File: src/rtl/playback_timer.sv
// BCD mm:ss playback timer: counts up or down on a 1 Hz tick, saturates at its limits, supports loading.
// Optional fast seek (one step per clk) is compiled in when PLAYBACK_TIMER_SEEK_EN is defined.
module playback_timer #(
  parameter int MIN_DIGITS = 2
) (
  input  logic                    clk,
  input  logic                    reset,
  input  logic                    tick,
  input  logic                    run,
  input  logic                    down,
  input  logic                    load,
  input  logic [4*MIN_DIGITS+6:0] load_time,
  input  logic                    seek_valid,
  input  logic [5:0]              seek_sec,
  output logic [3:0]              seconds0,
  output logic [2:0]              seconds1,
  output logic [4*MIN_DIGITS-1:0] minutes,
  output logic                    seek_busy,
  output logic                    done
);
  localparam int MW = 4*MIN_DIGITS;

  logic [3:0]          s0_reg, s0_step, s0_load;
  logic [2:0]          s1_reg, s1_step, s1_load;
  logic [MW-1:0]       min_reg, min_step, min_load;
  logic                done_reg;
  logic                s0_wrap;
  logic [MIN_DIGITS:0] carry;
  logic                limit, land_zero, step_done, step_en;
  logic                busy, seek_start, seek_step, pend_step;

  // carry[i] is the carry/borrow into minute digit i; carry[MIN_DIGITS] means we sit on the limit.
  assign s0_wrap  = down ? (s0_reg == 4'd0) : (s0_reg == 4'd9);
  assign carry[0] = s0_wrap && (down ? (s1_reg == 3'd0) : (s1_reg == 3'd5));
  assign s0_step  = down ? (s0_wrap ? 4'd9 : s0_reg - 4'd1)
                         : (s0_wrap ? 4'd0 : s0_reg + 4'd1);
  assign s1_step  = !s0_wrap ? s1_reg
                  : down     ? ((s1_reg == 3'd0) ? 3'd5 : s1_reg - 3'd1)
                             : ((s1_reg == 3'd5) ? 3'd0 : s1_reg + 3'd1);
  assign s0_load  = (load_time[3:0] > 4'd9) ? 4'd9 : load_time[3:0];
  assign s1_load  = (load_time[6:4] > 3'd5) ? 3'd5 : load_time[6:4];

  for (genvar gi = 0; gi < MIN_DIGITS; gi++) begin : g_min
    logic [3:0] d, ld;
    assign d  = min_reg[4*gi +: 4];
    assign ld = load_time[7+4*gi +: 4];
    assign min_step[4*gi +: 4] = !carry[gi] ? d
                               : down       ? ((d == 4'd0) ? 4'd9 : d - 4'd1)
                                            : ((d == 4'd9) ? 4'd0 : d + 4'd1);
    assign carry[gi+1] = carry[gi] && (down ? (d == 4'd0) : (d == 4'd9));
    assign min_load[4*gi +: 4] = (ld > 4'd9) ? 4'd9 : ld;
  end

  // Stepping from a limit holds the value; landing on zero while counting down also finishes.
  assign limit     = carry[MIN_DIGITS];
  assign land_zero = down && (s0_step == 4'd0) && (s1_step == 3'd0) && (min_step == '0);
  assign step_done = limit || land_zero;
  assign step_en   = !load && !seek_start &&
                     (seek_step || pend_step || (tick && run && !done_reg && !busy));

`ifdef PLAYBACK_TIMER_SEEK_EN
  logic       busy_reg, pending_reg;
  logic [5:0] r_reg, seek_r;

  assign seek_r     = (seek_sec > 6'd59) ? 6'd59 : seek_sec;
  assign busy       = busy_reg;
  assign seek_start = seek_valid && !busy_reg;
  assign seek_step  = busy_reg;
  assign pend_step  = pending_reg && !busy_reg && !done_reg;

  always_ff @(posedge clk or posedge reset) begin
    if (reset) begin
      busy_reg    <= 1'b0;
      pending_reg <= 1'b0;
      r_reg       <= '0;
    end else if (load) begin
      busy_reg    <= 1'b0;
      pending_reg <= 1'b0;
      r_reg       <= '0;
    end else if (seek_start) begin
      r_reg    <= seek_r;
      busy_reg <= (seek_r != 6'd0);
    end else if (busy_reg) begin
      pending_reg <= pending_reg || (tick && run);
      // Hitting a limit abandons whatever distance is left.
      if (step_done || r_reg == 6'd1) begin
        busy_reg <= 1'b0;
        r_reg    <= '0;
      end else begin
        r_reg <= r_reg - 6'd1;
      end
    end else if (pending_reg) begin
      pending_reg <= 1'b0;
    end
  end
`else
  logic unused_seek;
  assign unused_seek = ^{seek_valid, seek_sec};
  assign busy        = 1'b0;
  assign seek_start  = 1'b0;
  assign seek_step   = 1'b0;
  assign pend_step   = 1'b0;
`endif

  always_ff @(posedge clk or posedge reset) begin
    if (reset) begin
      s0_reg   <= '0;
      s1_reg   <= '0;
      min_reg  <= '0;
      done_reg <= 1'b0;
    end else if (load) begin
      s0_reg   <= s0_load;
      s1_reg   <= s1_load;
      min_reg  <= min_load;
      done_reg <= 1'b0;
    end else if (step_en) begin
      if (!limit) begin
        s0_reg  <= s0_step;
        s1_reg  <= s1_step;
        min_reg <= min_step;
      end
      done_reg <= done_reg || step_done;
    end
  end

  assign seconds0  = s0_reg;
  assign seconds1  = s1_reg;
  assign minutes   = min_reg;
  assign seek_busy = busy;
  assign done      = done_reg;
endmodule
File: config.mk
export PLATFORM = asap7
export DESIGN_NAME = playback_timer
export DESIGN_NICKNAME = d
export VERILOG_FILES = /design/src/rtl/playback_timer.sv
export SDC_FILE = /design/constraint.sdc
export NUM_CORES = 1
export LEC_CHECK = 0
export ABC_AREA = 1
export BUFFER_PORTS_ARGS = -buffer_cell BUFx2_ASAP7_75t_R
export CORE_AREA = 1.2 1.2 8.3 8.5
export CORNER = TC
export CTS_CLUSTER_SIZE = 30
export DETAILED_ROUTE_END_ITERATION = 7
export DIE_AREA = 0 0 9.5 9.7
export HOLD_SLACK_MARGIN = 2.0
export PLACE_DENSITY = 0.88
export SLEW_MARGIN = 25
export SYNTH_ARGS = -nofsm -noshare
export SYNTH_HDL_FRONTEND = slang
export SYNTH_SLANG_ARGS = --single-unit
File: constraint.sdc
# times in ps, capacitances in fF
create_clock -name clk -period 960 [get_ports clk]
set_clock_uncertainty 10 [all_clocks]
set_input_delay 96 -clock clk [delete_from_list [all_inputs] [get_ports clk]]
set_output_delay 96 -clock clk [all_outputs]
set_load 1 [all_outputs]
# Yosys cells after proc, flatten, opt, wreduce, memory -nomap -nowiden
# Cells that the tools add are included.
# Widths: inputs -> output; s select.
[word_totals]
input_bits = 28
register_bits = 16
out_inout_bits = 17
[classes]
addsub = 8
n_mux = 34
reduce_logical = 22
order_cmp = 4
n_eq_ne = 5
[op_table]
columns = ["op", "count"]
rows = [
  ["$mux 4", 17],
  ["$mux 3", 8],
  ["$mux 8", 3],
  ["$logic_not 4->1", 4],
  ["$add 4x1->4 const B", 3],
  ["$eq 4x4->1 const B", 3],
  ["$gt 4x4->1 const B", 3],
  ["$sub 4x1->4 const B", 3],
  ["$logic_and 1x1->1", 9],
  ["$logic_not 8->1", 1],
  ["$logic_not 3->1", 2],
  ["$mux 1", 6],
  ["$add 3x1->3 const B", 1],
  ["$eq 3x3->1 const B", 1],
  ["$gt 3x3->1 const B", 1],
  ["$sub 3x1->3 const B", 1],
  ["$logic_not 1->1", 2],
  ["$logic_or 1x1->1", 2],
  ["$ne 2x2->1 const B", 1],
  ["$reduce_and 2->1", 1],
  ["$reduce_bool 2->1", 1],
]

# Longest topological paths before layout
# Gate-level depths: netlist of run 1.
[logic_depth]
word_depth = 12
depth_mapped = 13
mapped_depth_nobuf = 13

# Worst setup path before layout of run 1
# OpenSTA, ideal clock, no wires.
[synth_path]
kind = "input-to-reg"
startpoint = "in down"
endpoint = "reg min_reg[0], in the netlist minutes[0]"
cell_stages = 11
arrival_time_ps = 374.3
setup_slack_ps = 556.0
path_buffers = 2
cell_sequence = "BUFx2 > AOI21x1 > NOR2x1 > NAND2x2 > NOR2x2 > AND3x2 > OR2x2 > AND2x4 > BUFx12f > NAND2x2 > AND3x2"
[synth_between]
elab_chain_cells = 6
elab_cells_between_ends = 14
cone_classes = "eq/ne: 1; mux: 9; reduce/logical: 4"
[synth_rtl]
columns = ["element", "line", "rtl"]
rows = [
  ["from (decl)", "10", "input logic down,"],
  ["$mux 1, on equally long branches", "33, 34", ""],
  ["$logic_and 1x1->1", "34", "assign carry[0] = s0_wrap && (down ? (s1_reg == 3'd0) : (s1_reg == 3'd5));"],
  ["$mux 4 or $logic_and 1x1->1 (tied branches)", "47, 50", ""],
  ["$mux 8 or $logic_and 1x1->1 (tied branches)", "117, 50", ""],
  ["$mux 8 or $ne 2x2->1 (tied branches)", "--", ""],
  ["$mux 8 or $reduce_and 2->1 (tied branches)", "--", ""],
  ["to (signal assigned)", "114", "min_reg <= min_load;"],
  ["to (signal assigned)", "120", "min_reg <= min_step;"],
  ["to (decl)", "25", "logic [MW-1:0] min_reg, min_step, min_load;"],
]
# Several ways; a longest one is shown, not always the timed one. The select of a mux whose other input is x is not followed.
# A chain may end at the register's enable or synchronous reset.

# Final worst setup path of run 1
[layout_path]
startpoint = "reg s0_reg[1], in the netlist seconds0[1]"
endpoint = "reg min_reg[2], in the netlist minutes[2]"
[layout_between]
elab_chain_cells = 7
elab_cells_between_ends = 12
cone_classes = "eq/ne: 2; mux: 5; reduce/logical: 5"
[layout_rtl]
columns = ["element", "line", "rtl"]
rows = [
  ["from (decl)", "23", "logic [3:0] s0_reg, s0_step, s0_load;"],
  ["from (signal assigned)", "112", "s0_reg <= s0_load;"],
  ["from (signal assigned)", "118", "s0_reg <= s0_step;"],
  ["$eq 4x4->1 or $logic_not 4->1 (tied branches)", "33", "assign s0_wrap = down ? (s0_reg == 4'd0) : (s0_reg == 4'd9);"],
  ["$mux 1 *", "33", ""],
  ["$logic_and 1x1->1 *", "34", ""],
  ["$mux 4 or $logic_and 1x1->1 (tied branches)", "47, 50", ""],
  ["$mux 8 or $logic_and 1x1->1 (tied branches)", "117, 50", ""],
  ["$mux 8 or $ne 2x2->1 (tied branches)", "--", ""],
  ["$mux 8 or $reduce_and 2->1 (tied branches)", "--", ""],
]
# Every way passes the cells marked *; elsewhere a longest branch is shown, timed or not. The select of a mux whose other input is x is not followed.

==> results of run 1 <==
==> power by group <==
part / internal, W / switching (W)
combinational: 0.0000239 / 0.0000330
clock: 0.00000327 / 0.00000673
sequential: 0.0000190 / 0.00000602
==> critical path, cell delays in order, from the launching register on <==
cell and delay, ps:
DFFASRHQNx1_ASAP7_75t_R 96, NAND2x2_ASAP7_75t_R 35, NOR2x2_ASAP7_75t_R 24, NAND2x2_ASAP7_75t_R 24, NAND2x2_ASAP7_75t_R 26, NAND2x2_ASAP7_75t_R 44
NOR2x2_ASAP7_75t_R 28, AND3x2_ASAP7_75t_R 26, OR2x2_ASAP7_75t_R 42, AND2x4_ASAP7_75t_R 40, INVx2_ASAP7_75t_R 27, AO21x1_ASAP7_75t_R 23
==> stage by stage <==
step | hold WS [ps] | cells | power [W]
after floorplan | 51.93 | 270 | 0.00007575
after global placement | 53.88 | 344 | 0.00008151
after detailed placement | 55.31 | 344 | 0.00008231
after CTS | 54.35 | 347 | 0.00009195
after global routing | 55.98 | 347 | 0.00009568
final | 54.24 | 347 | 0.00009199
==> per-layer routing <==
metal / track usage / vias up / part of all wire
M1: - / 891 / -
M5: 0.01244 / 0 / 0.017
M4: 0.02327 / 17 / 0.12
M3: 0.1568 / 137 / 0.49
M7: 0 / - / 0
M6: 0 / 0 / 0
M2: 0.1743 / 1239 / 0.37
==> kinds of logic after synthesis <==
group	after synthesis
xor+xnor	8
other cells	2
compound gates	66
flops	16
buf+inv	46
simple gates	117
==> cell type report <==
class / instances / share of cell area
timing repair buffer: 36 / 0.07930
tap: 52 / 0.04581
multi-input combinational: 191 / 0.6176
tie: 17 / 0.02247
clock buffer: 3 / 0.006608
sequential: 16 / 0.1833
inverter: 32 / 0.04493
==> synthesized netlist by cell type, drive strengths merged <==
library cell,instances,area [µm²]
NAND2,42,4.024
NOR2,34,3.091
INV,32,1.487
AO21,18,1.575
AOI21,16,1.866
DFFASRHQN,16,6.065
BUF,14,1.385
OAI21,14,1.633
AND3,13,1.166
NAND3,8,1.283
XOR2,8,1.283
NOR3,7,1.123
OA21,7,0.7144
AND2,6,0.5832
AO22,6,0.7873
OR3,4,0.3499
OR2,3,0.2624
AO221,1,0.1458
AO32,1,0.1166
AOI211,1,0.1750
OA211,1,0.1166
OAI22,1,0.1458
TIEHI,1,0.04374
TIELO,1,0.04374
==> worst max path at each step <==
stage | startpoint | endpoint | cells past startpoint
CTS | seconds0[1] | minutes[2] | 11
floorplan | down | minutes[0] | 11
global placement | down | seconds1[1] | 12
finish | seconds0[1] | minutes[2] | 11
detailed placement | down | seconds0[3] | 12
global route | seconds0[1] | minutes[2] | 11
==> Implementation_results.wiki, run 1 <==
{| class="wikitable"
! Metric !! Value
|-
| Post-synthesis instance area || between 20 and 30 µm²
|-
| Complex-gate fraction of the synthesized area || 0.2469
|-
| Number of synthesized register bits || 16
|-
| Number of warnings printed during yosys synthesis || 1
|-
| Detailed-routed wire length on M3 || 283 µm
|-
| Post-CTS setup buffer count || 0
|-
| Final antenna-violating net count || 0
|-
| Via count normalized by instance count || 6.582
|-
| Share of synthesized cell area in full adder, half adder and majority cells || 0
|-
| Design area || about 33 µm²
|-
| Fraction of layout instances using a drive strength above 1 || 0.2644
|-
| Largest net degree at the start of global routing || 24
|-
| TritonCTS Buffers || 3
|-
| Worst-Skew Late Latency || 45 ps
|-
| Final total negative setup slack || 0 ps
|-
| Post-Place Cell Area || about 33 µm²
|-
| Slack of the worst reg-to-reg path || 494 ps
|-
| Boundary pin count || 45
|-
| M2 wire length || roughly 210 µm
|-
| Post-Synthesis Mean Instance Area || approximately 0.12 µm²
|-
| Critical path endpoint category || flip-flop
|-
| Post-detailed-placement half-perimeter wirelength || roughly 450 µm
|-
| Total length of routed wires || ~570 µm
|-
| Die ar. || 92.15 µm²
|-
| N_diodes || 0
|-
| Clock H-tree levels || 1
|-
| Post-layout worst setup margin || roughly 490 ps
|-
| Leading cell type in the layout, fill and taps excluded || BUFx2_ASAP7_75t_R
|-
| Critical Path Fanout Max || 12
|-
| Number of max-cap violations || 0
|-
| Multi-input gate area || just over 20 µm²
|-
| Count of nets after finishing || ~330
|-
| Post-detailed-route wirelength per cell || about 1.6 µm
|-
| Number of cells produced by synthesis || 255
|-
| Register area || approximately 6.1 µm²
|-
| Area share of xor/xnor cells in the synthesized design || 0.04354
|-
| Die span in x || 9.500 µm
|-
| Number of design rule violations left after detail routing || 0
|-
| Buffer levels on the longest clock path || 2
|-
| Post-layout min period || 465.9 ps
|-
| Static leakage || between 20 and 25 nW
|-
| Final Wtd Congestion || between 0.5 and 0.6
|-
| End of the worst hold path || done
|-
| Floorplan Core Area || about 49 µm²
|-
| RSZ-0062 raised after global routing || no
|-
| Post-route core utilization || 0.6716
|-
| Maximum clock frequency || ~2100 MHz
|-
| Total congestion overflow after global routing || 0
|-
| Via count || approximately 2.3k
|-
| Startpoint Class || flip-flop
|-
| Reg clk slew, reported paths || approximately 31 ps
|-
| Worst IR Drop VDD || just over 0.6 mV
|-
| Critical Path RT || about 980 ps
|-
| Overall routing resource usage || 0.07613
|-
| Hold Crit Class || flip-flop to flip-flop
|-
| R2R Path Start || seconds0[1]
|-
| Sequential-to-total area share from yosys stat || 0.2058
|-
| Cell at the root of the clock tree || BUFx2_ASAP7_75t_R
|-
| Result of the run || finished, final reports clean
|-
| Vias in the first global route || about 2.2k
|-
| Final-report setup violation count || 0
|-
| Transition time at the pin with the least slew margin || about 160 ps
|-
| Initial core utilization || 0.5979
|-
| Fraction of the cycle the final worst path needs || 0.4853
|-
| Pwr per Cell Area || about 2800 nW/µm²
|-
| Post-place setup slack || around 460 ps
|-
| Detailed-routing iteration count for the pre-antenna-repair pass || 2
|-
| M4 wire length || 67 µm
|-
| Hold Path Stages || 1
|-
| Vertical die dimension || between 9 and 10 µm
|-
| Starting DRT DRC Count || 28
|-
| Commonest non-fill, non-tap cells in the layout || BUFx2_ASAP7_75t_R, NAND2x1_ASAP7_75t_R, NOR2x1_ASAP7_75t_R, INVx1_ASAP7_75t_R, AO21x1_ASAP7_75t_R
|-
| Area fraction in and, or, nand and nor cells after synthesis || 0.4033
|-
| Flip-flop count of the largest register after layout || 8
|-
| Cts hold-fix bufs || 0
|-
| Beginning of the worst hold path || done
|-
| Classification of the worst setup path || flip-flop to flip-flop
|-
| Fin. max-slew vios || 0
|-
| Area growth syn-to-layout || 12.32%
|-
| Layout fillers || between 200 and 300
|-
| Register-to-Register Path Depth || 11
|-
| Arr. time, crit path || between 400 and 500 ps
|-
| Post-cts gate resize count || 0
|-
| Post-synthesis cell type count || 33
|-
| Terminus of the critical flop-to-flop path || minutes[2]
|-
| Main combinational cell family by area after synthesis || simple AND/OR/NAND/NOR gates
|-
| Final number of hold-violating endpoints || 0
|-
| Global-route wire length before repair || about 940 µm
|-
| Sinks on the clock net || 16
|-
| TritonCTS clock tree || built
|-
| PortBufs || 36
|-
| Std cell rows || 26
|-
| Max-Slew Margin vs Limit || 0.4912
|}
Note: power is estimated with default switching activity, not from simulation.
==> inputs of run 2 (changes only) <==
--- a/config.mk
+++ b/config.mk
@@ -5,15 +5,15 @@
 export SDC_FILE = /design/constraint.sdc
 export NUM_CORES = 1
 export LEC_CHECK = 0
-export ABC_AREA = 1
+export ABC_AREA = 0
 export BUFFER_PORTS_ARGS = -buffer_cell BUFx2_ASAP7_75t_R
-export CORE_AREA = 1.2 1.2 8.3 8.5
+export CORE_AREA = 1.2 1.2 8.2 8.4
 export CORNER = TC
 export CTS_CLUSTER_SIZE = 30
 export DETAILED_ROUTE_END_ITERATION = 7
-export DIE_AREA = 0 0 9.5 9.7
+export DIE_AREA = 0 0 9.4 9.6
 export HOLD_SLACK_MARGIN = 2.0
-export PLACE_DENSITY = 0.88
+export PLACE_DENSITY = 0.83
 export SLEW_MARGIN = 25
 export SYNTH_ARGS = -nofsm -noshare
 export SYNTH_HDL_FRONTEND = slang
==> constraint.sdc (replaced) <==
# times in ps, capacitances in fF
create_clock -name clk -period 470 [get_ports clk]
set_clock_uncertainty 10 [all_clocks]
set_input_delay 47 -clock clk [delete_from_list [all_inputs] [get_ports clk]]
set_output_delay 47 -clock clk [all_outputs]
set_load 1 [all_outputs]
==> run 2 against run 1 <==
Net effect:
- sequential power increased by 75%
- final cell count fell by 6.9%
- first-iteration DRC count up 43%
- sequential share of layout area grew 1.7 points
- wire length fell by 4.4%
- design area is 8.3% lower
==> Implementation_results.wiki, run 2 <==
{| class="wikitable"
! Metric !! Value
|-
| Result of the run || finished, final reports clean (unchanged)
|-
| Sequential-to-total area share from yosys stat || 0.2305 (was 0.2058)
|-
| Number of cells produced by synthesis || 229 (was 255)
|-
| Post-layout min period || 378.6 ps (was 465.9 ps)
|-
| Cell-by-cell trace of the critical path || OR3x1 > AO21x1 > OR3x2 > OA21x2 > OA211x2 > OR4x1 > OAI21x1 (was NAND2x2 > NOR2x2 > NAND2x2 > NAND2x2 > NAND2x2 > NOR2x2 > AND3x2 > OR2x2 > AND2x4 > INVx2 > AO21x1)
|-
| Total congestion overflow after global routing || 0 (unchanged)
|-
| Die span in x || 9.400 µm (was 9.500 µm)
|-
| Fraction of the cycle the final worst path needs || 0.8055 (was 0.4853)
|-
| Post-cts gate resize count || 0 (unchanged)
|-
| Number of max-cap violations || 0 (unchanged)
|-
| Vertical die dimension || 9.600 µm (was 9.700 µm)
|-
| Commonest non-fill, non-tap cells in the layout || BUFx2_ASAP7_75t_R, AO21x1_ASAP7_75t_R, INVx1_ASAP7_75t_R, OR3x1_ASAP7_75t_R (was BUFx2_ASAP7_75t_R, NAND2x1_ASAP7_75t_R, NOR2x1_ASAP7_75t_R, INVx1_ASAP7_75t_R, AO21x1_ASAP7_75t_R)
|-
| Critical path endpoint category || flip-flop (unchanged)
|-
| Initial core utilization || 0.5424 (was 0.5979)
|-
| Number of warnings printed during yosys synthesis || 1 (unchanged)
|-
| Arr. time, crit path || 396 ps (was 485 ps)
|-
| Worst-Skew Late Latency || 45 ps (about the same)
|-
| Post-detailed-route wirelength per cell || 1.693 µm (was 1.648 µm)
|-
| N_diodes || 0 (unchanged)
|-
| Final Wtd Congestion || 0.5129 (was 0.5122)
|-
| Final number of hold-violating endpoints || 0 (unchanged)
|-
| Detailed-routed wire length on M3 || 273 µm (was 283 µm)
|-
| R2R Path Start || minutes[3] (was seconds0[1])
|-
| Boundary pin count || 45 (unchanged)
|-
| Die ar. || 90.24 µm² (was 92.15 µm²)
|-
| Number of design rule violations left after detail routing || 0 (unchanged)
|-
| Vias in the first global route || 1,994 (was 2,153)
|-
| Via count normalized by instance count || 7.009 (was 6.582)
|-
| Number of synthesized register bits || 16 (unchanged)
|-
| Design area || 30.34 µm² (was 33.10 µm²)
|-
| CP Launch Point || minutes[3] (was seconds0[1])
|-
| End of the worst hold path || minutes[1] (was done)
|-
| Startpoint Class || flip-flop (unchanged)
|-
| Register-to-Register Path Depth || 7 (was 11)
|-
| Delay of the slowest cell on the worst path || 94 ps (was 96 ps)
|-
| Via count || 2,264 (was 2,284)
|-
| Fin. max-slew vios || 0 (unchanged)
|-
| Area share of the leading cell type in the synthesized netlist || 0.2305 (was 0.2058)
|-
| Beginning of the worst hold path || load_time[8] (was done)
|-
| Buffer levels on the longest clock path || 2 (unchanged)
|-
| Global-route wire length before repair || 866 µm (was 937 µm)
|-
| Post-Place Cell Area || 29.87 µm² (was 32.88 µm²)
|-
| Starting DRT DRC Count || 40 (was 28)
|-
| Static leakage || 21.48 nW (was 21.42 nW)
|-
| Std cell rows || 26 (unchanged)
|-
| Hold Crit Class || primary input to flip-flop (was flip-flop to flip-flop)
|-
| Slack of the worst reg-to-reg path || 91 ps (was 494 ps)
|-
| Reg clk slew, reported paths || 30 ps (was 31 ps)
|-
| M4 wire length || 54 µm (was 67 µm)
|-
| Most frequently used flop master after synthesis || DFFASRHQNx1_ASAP7_75t_R (unchanged)
|-
| Critical Path RT || 488 ps (was 979 ps)
|-
| Clock H-tree levels || 1 (unchanged)
|-
| Hold Path Stages || 2 (was 1)
|-
| TritonCTS Buffers || 3 (unchanged)
|-
| Largest net degree at the start of global routing || 21 (was 24)
|-
| Total length of routed wires || 547 µm (was 572 µm)
|-
| Terminus of the critical flop-to-flop path || seconds0[3] (was minutes[2])
|-
| Count of nets after finishing || 300 (was 325)
|-
| Area growth syn-to-layout || 15.29% (was 12.32%)
|-
| Post-synthesis cell type with the largest combined area || DFFASRHQNx1_ASAP7_75t_R (unchanged)
|-
| Cell at the root of the clock tree || BUFx2_ASAP7_75t_R (unchanged)
|-
| Post-Synthesis Mean Instance Area || 0.1149 µm² (was 0.1156 µm²)
|-
| Synth cell count leaders || AO21x1_ASAP7_75t_R, INVx1_ASAP7_75t_R, OR3x1_ASAP7_75t_R (was NAND2x1_ASAP7_75t_R, NOR2x1_ASAP7_75t_R, INVx1_ASAP7_75t_R)
|-
| Final-report setup violation count || 0 (unchanged)
|-
| Overall routing resource usage || 0.07428 (was 0.07613)
|-
| Maximum clock frequency || 2641 MHz (was 2146 MHz)
|-
| Final antenna-violating net count || 0 (unchanged)
|-
| Max-Slew Margin vs Limit || 0.5636 (was 0.4912)
|-
| TritonCTS clock tree || built (unchanged)
|-
| Post-synthesis instance area || 26.32 µm² (was 29.47 µm²)
|-
| Cells taking the most area after synthesis || DFFASRHQNx1_ASAP7_75t_R, AO21x1_ASAP7_75t_R, OR3x1_ASAP7_75t_R (was DFFASRHQNx1_ASAP7_75t_R, NAND2x1_ASAP7_75t_R, NOR2x1_ASAP7_75t_R)
|-
| Most frequent cell after synthesis || AO21x1_ASAP7_75t_R (was NAND2x1_ASAP7_75t_R)
|-
| Final total negative setup slack || 0 ps (unchanged)
|-
| Pwr per Cell Area || 4487 nW/µm² (was 2779 nW/µm²)
|-
| Floorplan Core Area || 48.52 µm² (was 49.28 µm²)
|-
| RSZ-0062 raised after global routing || no (unchanged)
|-
| Share of async-settable or async-resettable flops after synthesis || 1.000 (unchanged)
|-
| Post-synthesis cell type count || 35 (was 33)
|-
| Layout fillers || 290 (was 275)
|-
| CP max-delay cell || DFFASRHQNx1_ASAP7_75t_R (unchanged)
|-
| Fraction of layout instances using a drive strength above 1 || 0.3542 (was 0.2644)
|-
| Detailed-routing iteration count for the pre-antenna-repair pass || 4 (was 2)
|-
| Post-detailed-placement half-perimeter wirelength || 421.8 µm (was 449.5 µm)
|-
| Flip-flop count of the largest register after layout || 8 (unchanged)
|-
| Sinks on the clock net || 16 (unchanged)
|-
| Transition time at the pin with the least slew margin || 139.6 ps (was 162.8 ps)
|-
| PortBufs || 36 (unchanged)
|-
| M2 wire length || 200 µm (was 210 µm)
|-
| Classification of the worst setup path || flip-flop to flip-flop (unchanged)
|-
| Leading cell type in the layout, fill and taps excluded || BUFx2_ASAP7_75t_R (unchanged)
|-
| Critical Path Fanout Max || 10 (was 12)
|-
| Worst IR Drop VDD || 1.268 mV (was 0.6074 mV)
|}
-- run 2: cell count changes in the layout (fill, tap and decap cells not counted), sizes merged, moves of 8 or more --
cell / previous run / this run
XNOR2: 0 / 9
AO21: 18 / 29
OA21: 7 / 16
INV: 32 / 24
BUF: 39 / 47
AOI21: 16 / 3
OR3: 4 / 23
OAI21: 14 / 5
XOR2: 8 / 0
NOR2: 34 / 6
NAND2: 42 / 12
-- run 2: cell families (layout without fill, tap and decap cells) --
group,count (synthesis),count (layout),synth area share
XOR/XNOR,9,9,0.05485
flip-flops,16,16,0.2305
AO/OA/AOI/OAI,70,70,0.2842
buffers and inverters,44,71,0.1075
other,2,17,0.003324
AND/OR/NAND/NOR,88,88,0.3197
-- run 2: worst max-delay path by stage --
stage / end / depth (start not counted)
CTS: seconds0[3] / 7
finish: seconds0[3] / 7
floorplan: seconds0[3] / 9
global route: seconds0[3] / 7
global placement: seconds0[3] / 8
detailed placement: seconds0[3] / 8
-- run 2: repair_timing --
action / 4_1_cts / 5_1_grt
hold endpoints to repair: 1 / 0
hold buffers: 1 / 0
setup buffers: 0 / 0
-- run 2: worst max-delay path: cells and delay by family, from the launching register on --
kind | cells | cell delay (ps)
AO/OA/AOI/OAI | 4 | 127
AND/OR/NAND/NOR | 3 | 127
flip-flops | 1 | 94
-- run 2: layout make-up --
type	count	area (µm²)	area share
clock buffers	4	0.3937	0.01297
inverters	24	1.064	0.03508
multi-input cells	167	17.34	0.5714
flip-flops and latches	16	6.065	0.1999
well taps	52	1.516	0.04998
tie cells	17	0.7436	0.02451
repair buffers	43	3.222	0.1062
-- run 2: metrics by stage --
stage	power (W)	utilization	setup slack, ps	std cells	hold WS, ps
after CTS	0.0001359	0.6253	94.28	323	6.752
after global routing	0.0001411	0.6253	82.18	323	4.597
final	0.0001361	0.6253	91.40	323	6.843
after floorplan	0.00009926	-	117.2	244	32.12
after global placement	0.0001083	0.6157	87.74	318	52.23
after detailed placement	0.0001090	0.6157	84.26	318	52.50
-- run 2: report_power, final --
group | leakage (nW) | switching [W] | internal, W
Combinational | 18.3 | 0.0000310 | 0.0000336
Clock | 0.443 | 0.0000139 | 0.0000137
Sequential | 2.73 | 0.00000866 | 0.0000352
-- run 2: metal layers --
metal,global-route usage,vias to the layer above,share of wire
M4,0.01769,24,0.099
M7,0,-,0
M5,0.02460,0,0.035
M6,0,0,0
M3,0.1528,146,0.50
M1,-,874,-
M2,0.1642,1220,0.37
==> inputs of run 3 (changes only) <==
--- a/config.mk
+++ b/config.mk
@@ -7,13 +7,13 @@
 export LEC_CHECK = 0
 export ABC_AREA = 0
 export BUFFER_PORTS_ARGS = -buffer_cell BUFx2_ASAP7_75t_R
-export CORE_AREA = 1.2 1.2 8.2 8.4
+export CORE_AREA = 1.2 1.2 8.6 8.8
 export CORNER = TC
 export CTS_CLUSTER_SIZE = 30
 export DETAILED_ROUTE_END_ITERATION = 7
-export DIE_AREA = 0 0 9.4 9.6
+export DIE_AREA = 0 0 9.8 10
 export HOLD_SLACK_MARGIN = 2.0
-export PLACE_DENSITY = 0.83
+export PLACE_DENSITY = 0.78
 export SLEW_MARGIN = 25
 export SYNTH_ARGS = -nofsm -noshare
 export SYNTH_HDL_FRONTEND = slang
==> constraint.sdc (replaced) <==
# times in ps, capacitances in fF
create_clock -name clk -period 312 [get_ports clk]
set_clock_uncertainty 10 [all_clocks]
set_input_delay 31.2 -clock clk [delete_from_list [all_inputs] [get_ports clk]]
set_output_delay 31.2 -clock clk [all_outputs]
set_load 1 [all_outputs]
==> run 3 against run 2 <==
Net effect:
- the flow now finishes with violations (setup timing)
- non-clock buffer count is 50 higher
- worst setup slack worse by 110 ps
- critical path depth increased by 1
- count of clock-buffer cells in the layout is the same
- register-to-register slack lost 110 ps
- first-iteration DRC count decreased by 23%
- hold slack lost 0.64 ps
- wire length grew 7.3%
- critical path type unchanged
==> Implementation_results.wiki, run 3 (same netlist as run 2, synthesis figures left out) <==
{| class="wikitable"
! Metric !! Value
|-
| R2R Path Start || seconds0[0] (was minutes[3])
|-
| Slack of the worst reg-to-reg path || -16 ps (was 91 ps)
|-
| Fin. max-slew vios || 0 (unchanged)
|-
| Critical Path Fanout Max || 5 (was 10)
|-
| Static leakage || 28.57 nW (was 21.48 nW)
|-
| Vias in the first global route || 2,368 (was 1,994)
|-
| Result of the run || finished with violations (was finished, final reports clean)
|-
| Critical Path RT || 331 ps (was 488 ps)
|-
| Register area || 6.065 µm² (unchanged)
|-
| Register-to-Register Path Depth || 8 (was 7)
|-
| Reg clk slew, reported paths || 29 ps (was 30 ps)
|-
| RSZ-0062 raised after global routing || yes (was no)
|-
| Post-detailed-placement half-perimeter wirelength || 477.1 µm (was 421.8 µm)
|-
| Leading cell type in the layout, fill and taps excluded || BUFx2_ASAP7_75t_R (unchanged)
|-
| TritonCTS clock tree || built (unchanged)
|-
| Number of design rule violations left after detail routing || 0 (unchanged)
|-
| Die span in x || 9.800 µm (was 9.400 µm)
|-
| Worst IR Drop VDD || 1.764 mV (was 1.268 mV)
|-
| Max-Slew Margin vs Limit || 0.5486 (was 0.5636)
|-
| Hold Crit Class || primary input to async pin (was primary input to flip-flop)
|-
| Total length of routed wires || 587 µm (was 547 µm)
|-
| Failing checks || setup timing
|-
| Multi-input gate area || 17.60 µm² (was 17.34 µm²)
|-
| Via count normalized by instance count || 6.544 (was 7.009)
|-
| Global-route wire length before repair || 959 µm (was 866 µm)
|-
| Worst-Skew Late Latency || 44 ps (was 45 ps)
|-
| Maximum clock frequency || 3047 MHz (was 2641 MHz)
|-
| Die ar. || 98.00 µm² (was 90.24 µm²)
|-
| End of the critical path || done (was seconds0[3])
|-
| Initial core utilization || 0.4916 (was 0.5424)
|-
| Largest net degree at the start of global routing || 17 (was 21)
|-
| Commonest non-fill, non-tap cells in the layout || BUFx2_ASAP7_75t_R, BUFx3_ASAP7_75t_R, AO21x1_ASAP7_75t_R, INVx1_ASAP7_75t_R, OR3x1_ASAP7_75t_R (was BUFx2_ASAP7_75t_R, AO21x1_ASAP7_75t_R, INVx1_ASAP7_75t_R, OR3x1_ASAP7_75t_R)
|-
| Boundary pin count || 45 (unchanged)
|-
| Final total power || 0.0002294 W (was 0.0001361 W)
|-
| Final total negative setup slack || -135.6 ps (was 0 ps)
|-
| CP Launch Point || seconds0[0] (was minutes[3])
|-
| Floorplan Core Area || 53.54 µm² (was 48.52 µm²)
|-
| Clock H-tree levels || 1 (unchanged)
|-
| Transition time at the pin with the least slew margin || 144.4 ps (was 139.6 ps)
|-
| PortBufs || 36 (unchanged)
|-
| Worst Hold Slack || 6.199 ps (was 6.843 ps)
|-
| Post-route core utilization || 0.6601 (was 0.6253)
|-
| Buffer levels on the longest clock path || 2 (unchanged)
|-
| Final number of hold-violating endpoints || 0 (unchanged)
|-
| Post-layout worst setup margin || -16.23 ps (was 91.40 ps)
|-
| Number of max-cap violations || 0 (unchanged)
|-
| Final-report setup violation count || 13 (was 0)
|-
| Area growth syn-to-layout || 34.29% (was 15.29%)
|-
| TritonCTS Buffers || 3 (unchanged)
|-
| Std cell rows || 27 (was 26)
|-
| Layout fillers || 297 (was 290)
|-
| Post-layout min period || 328.2 ps (was 378.6 ps)
|-
| Design area || 35.34 µm² (was 30.34 µm²)
|-
| Final Wtd Congestion || 0.5236 (was 0.5129)
|-
| Final antenna-violating net count || 0 (unchanged)
|-
| Startpoint Class || flip-flop (unchanged)
|-
| Via count || 2,454 (was 2,264)
|-
| Total congestion overflow after global routing || 0 (unchanged)
|-
| Fraction of layout instances using a drive strength above 1 || 0.4642 (was 0.3542)
|-
| N_diodes || 0 (unchanged)
|-
| Arr. time, crit path || 347 ps (was 396 ps)
|-
| Count of nets after finishing || 350 (was 300)
|-
| Post-Place Cell Area || 33.64 µm² (was 29.87 µm²)
|-
| Overall routing resource usage || 0.07354 (was 0.07428)
|-
| Critical path endpoint category || flip-flop (unchanged)
|-
| Post-detailed-route wirelength per cell || 1.565 µm (was 1.693 µm)
|-
| Terminus of the critical flop-to-flop path || done (was seconds0[3])
|-
| Pwr per Cell Area || 6492 nW/µm² (was 4487 nW/µm²)
|-
| Flip-flop count of the largest register after layout || 8 (unchanged)
|-
| Fraction of the cycle the final worst path needs || 1.052 (was 0.8055)
|-
| Classification of the worst setup path || flip-flop to flip-flop (unchanged)
|-
| Vertical die dimension || 10 µm (was 9.600 µm)
|-
| Sinks on the clock net || 16 (unchanged)
|-
| Detailed-routing iteration count for the pre-antenna-repair pass || 3 (was 4)
|-
| Cell at the root of the clock tree || BUFx2_ASAP7_75t_R (unchanged)
|-
| Starting DRT DRC Count || 31 (was 40)
|}
-- run 3: worst max-delay path, cell delays in order, from the launching register on --
cell	delay, ps
DFFASRHQNx1_ASAP7_75t_R	74
NAND3x1_ASAP7_75t_R	28
AO21x2_ASAP7_75t_R	34
BUFx3_ASAP7_75t_R	22
OA211x2_ASAP7_75t_R	24
AND3x1_ASAP7_75t_R	26
AND5x1_ASAP7_75t_R	40
AND5x1_ASAP7_75t_R	37
AO21x1_ASAP7_75t_R	17
-- run 3: how the worst min path moves through the flow --
| stage | slack [ps] | cells past startpoint | from | endpoint |
|---|---|---|---|---|
| after floorplan | 16 | 1 | load_time[6] | seconds1[1] |
| after global placement | 36 | 2 | load_time[6] | seconds1[1] |
| after detailed placement | 37 | 2 | load_time[6] | seconds1[1] |
| after CTS | 4 | 2 | reset | seconds0[2] |
| after global routing | 4 | 3 | load_time[12] | minutes[5] |
| final | 6 | 2 | reset | seconds0[2] |
-- run 3: report_power, final --
| group | total (W) | internal, W | switching, W |
|---|---|---|---|
| logic | 0.000130 | 0.0000707 | 0.0000594 |
| registers | 0.0000590 | 0.0000530 | 0.00000599 |
| clock network | 0.0000403 | 0.0000206 | 0.0000197 |
-- run 3: area by class of cell --
class | instances | share of cell area
Clock buffer | 4 | 0.01114
Tie cell | 17 | 0.02104
Inverter | 24 | 0.03012
Timing Repair Buffer | 93 | 0.2236
Tap cell | 54 | 0.04455
Multi-Input combinational cell | 167 | 0.4979
Sequential cell | 16 | 0.1716
-- run 3: through the flow --
stage / worst slack, ps / std cells
finish: -16.23 / 375
global route: -24.44 / 375
CTS: -14.32 / 374
detailed placement: -27.64 / 359
global placement: -20.51 / 359
floorplan: -36.86 / 244
-- run 3: per-layer routing --
metal	wire, µm	vias to the layer above	global-route usage
M2	193	1298	0.1441
M4	63	23	0.01961
M7	0	-	0
M6	0	0	0
M3	307	160	0.1658
M1	-	973	-
M5	22	0	0.02339
-- run 3: what timing repair did --
action,in CTS,in global routing
pin swaps,11,0
hold endpoints to repair,7,0
gates resized for setup,6,2
endpoints found under the setup margin,15,16
hold buffers,8,0
setup buffers,3,1
gates cloned,0,0
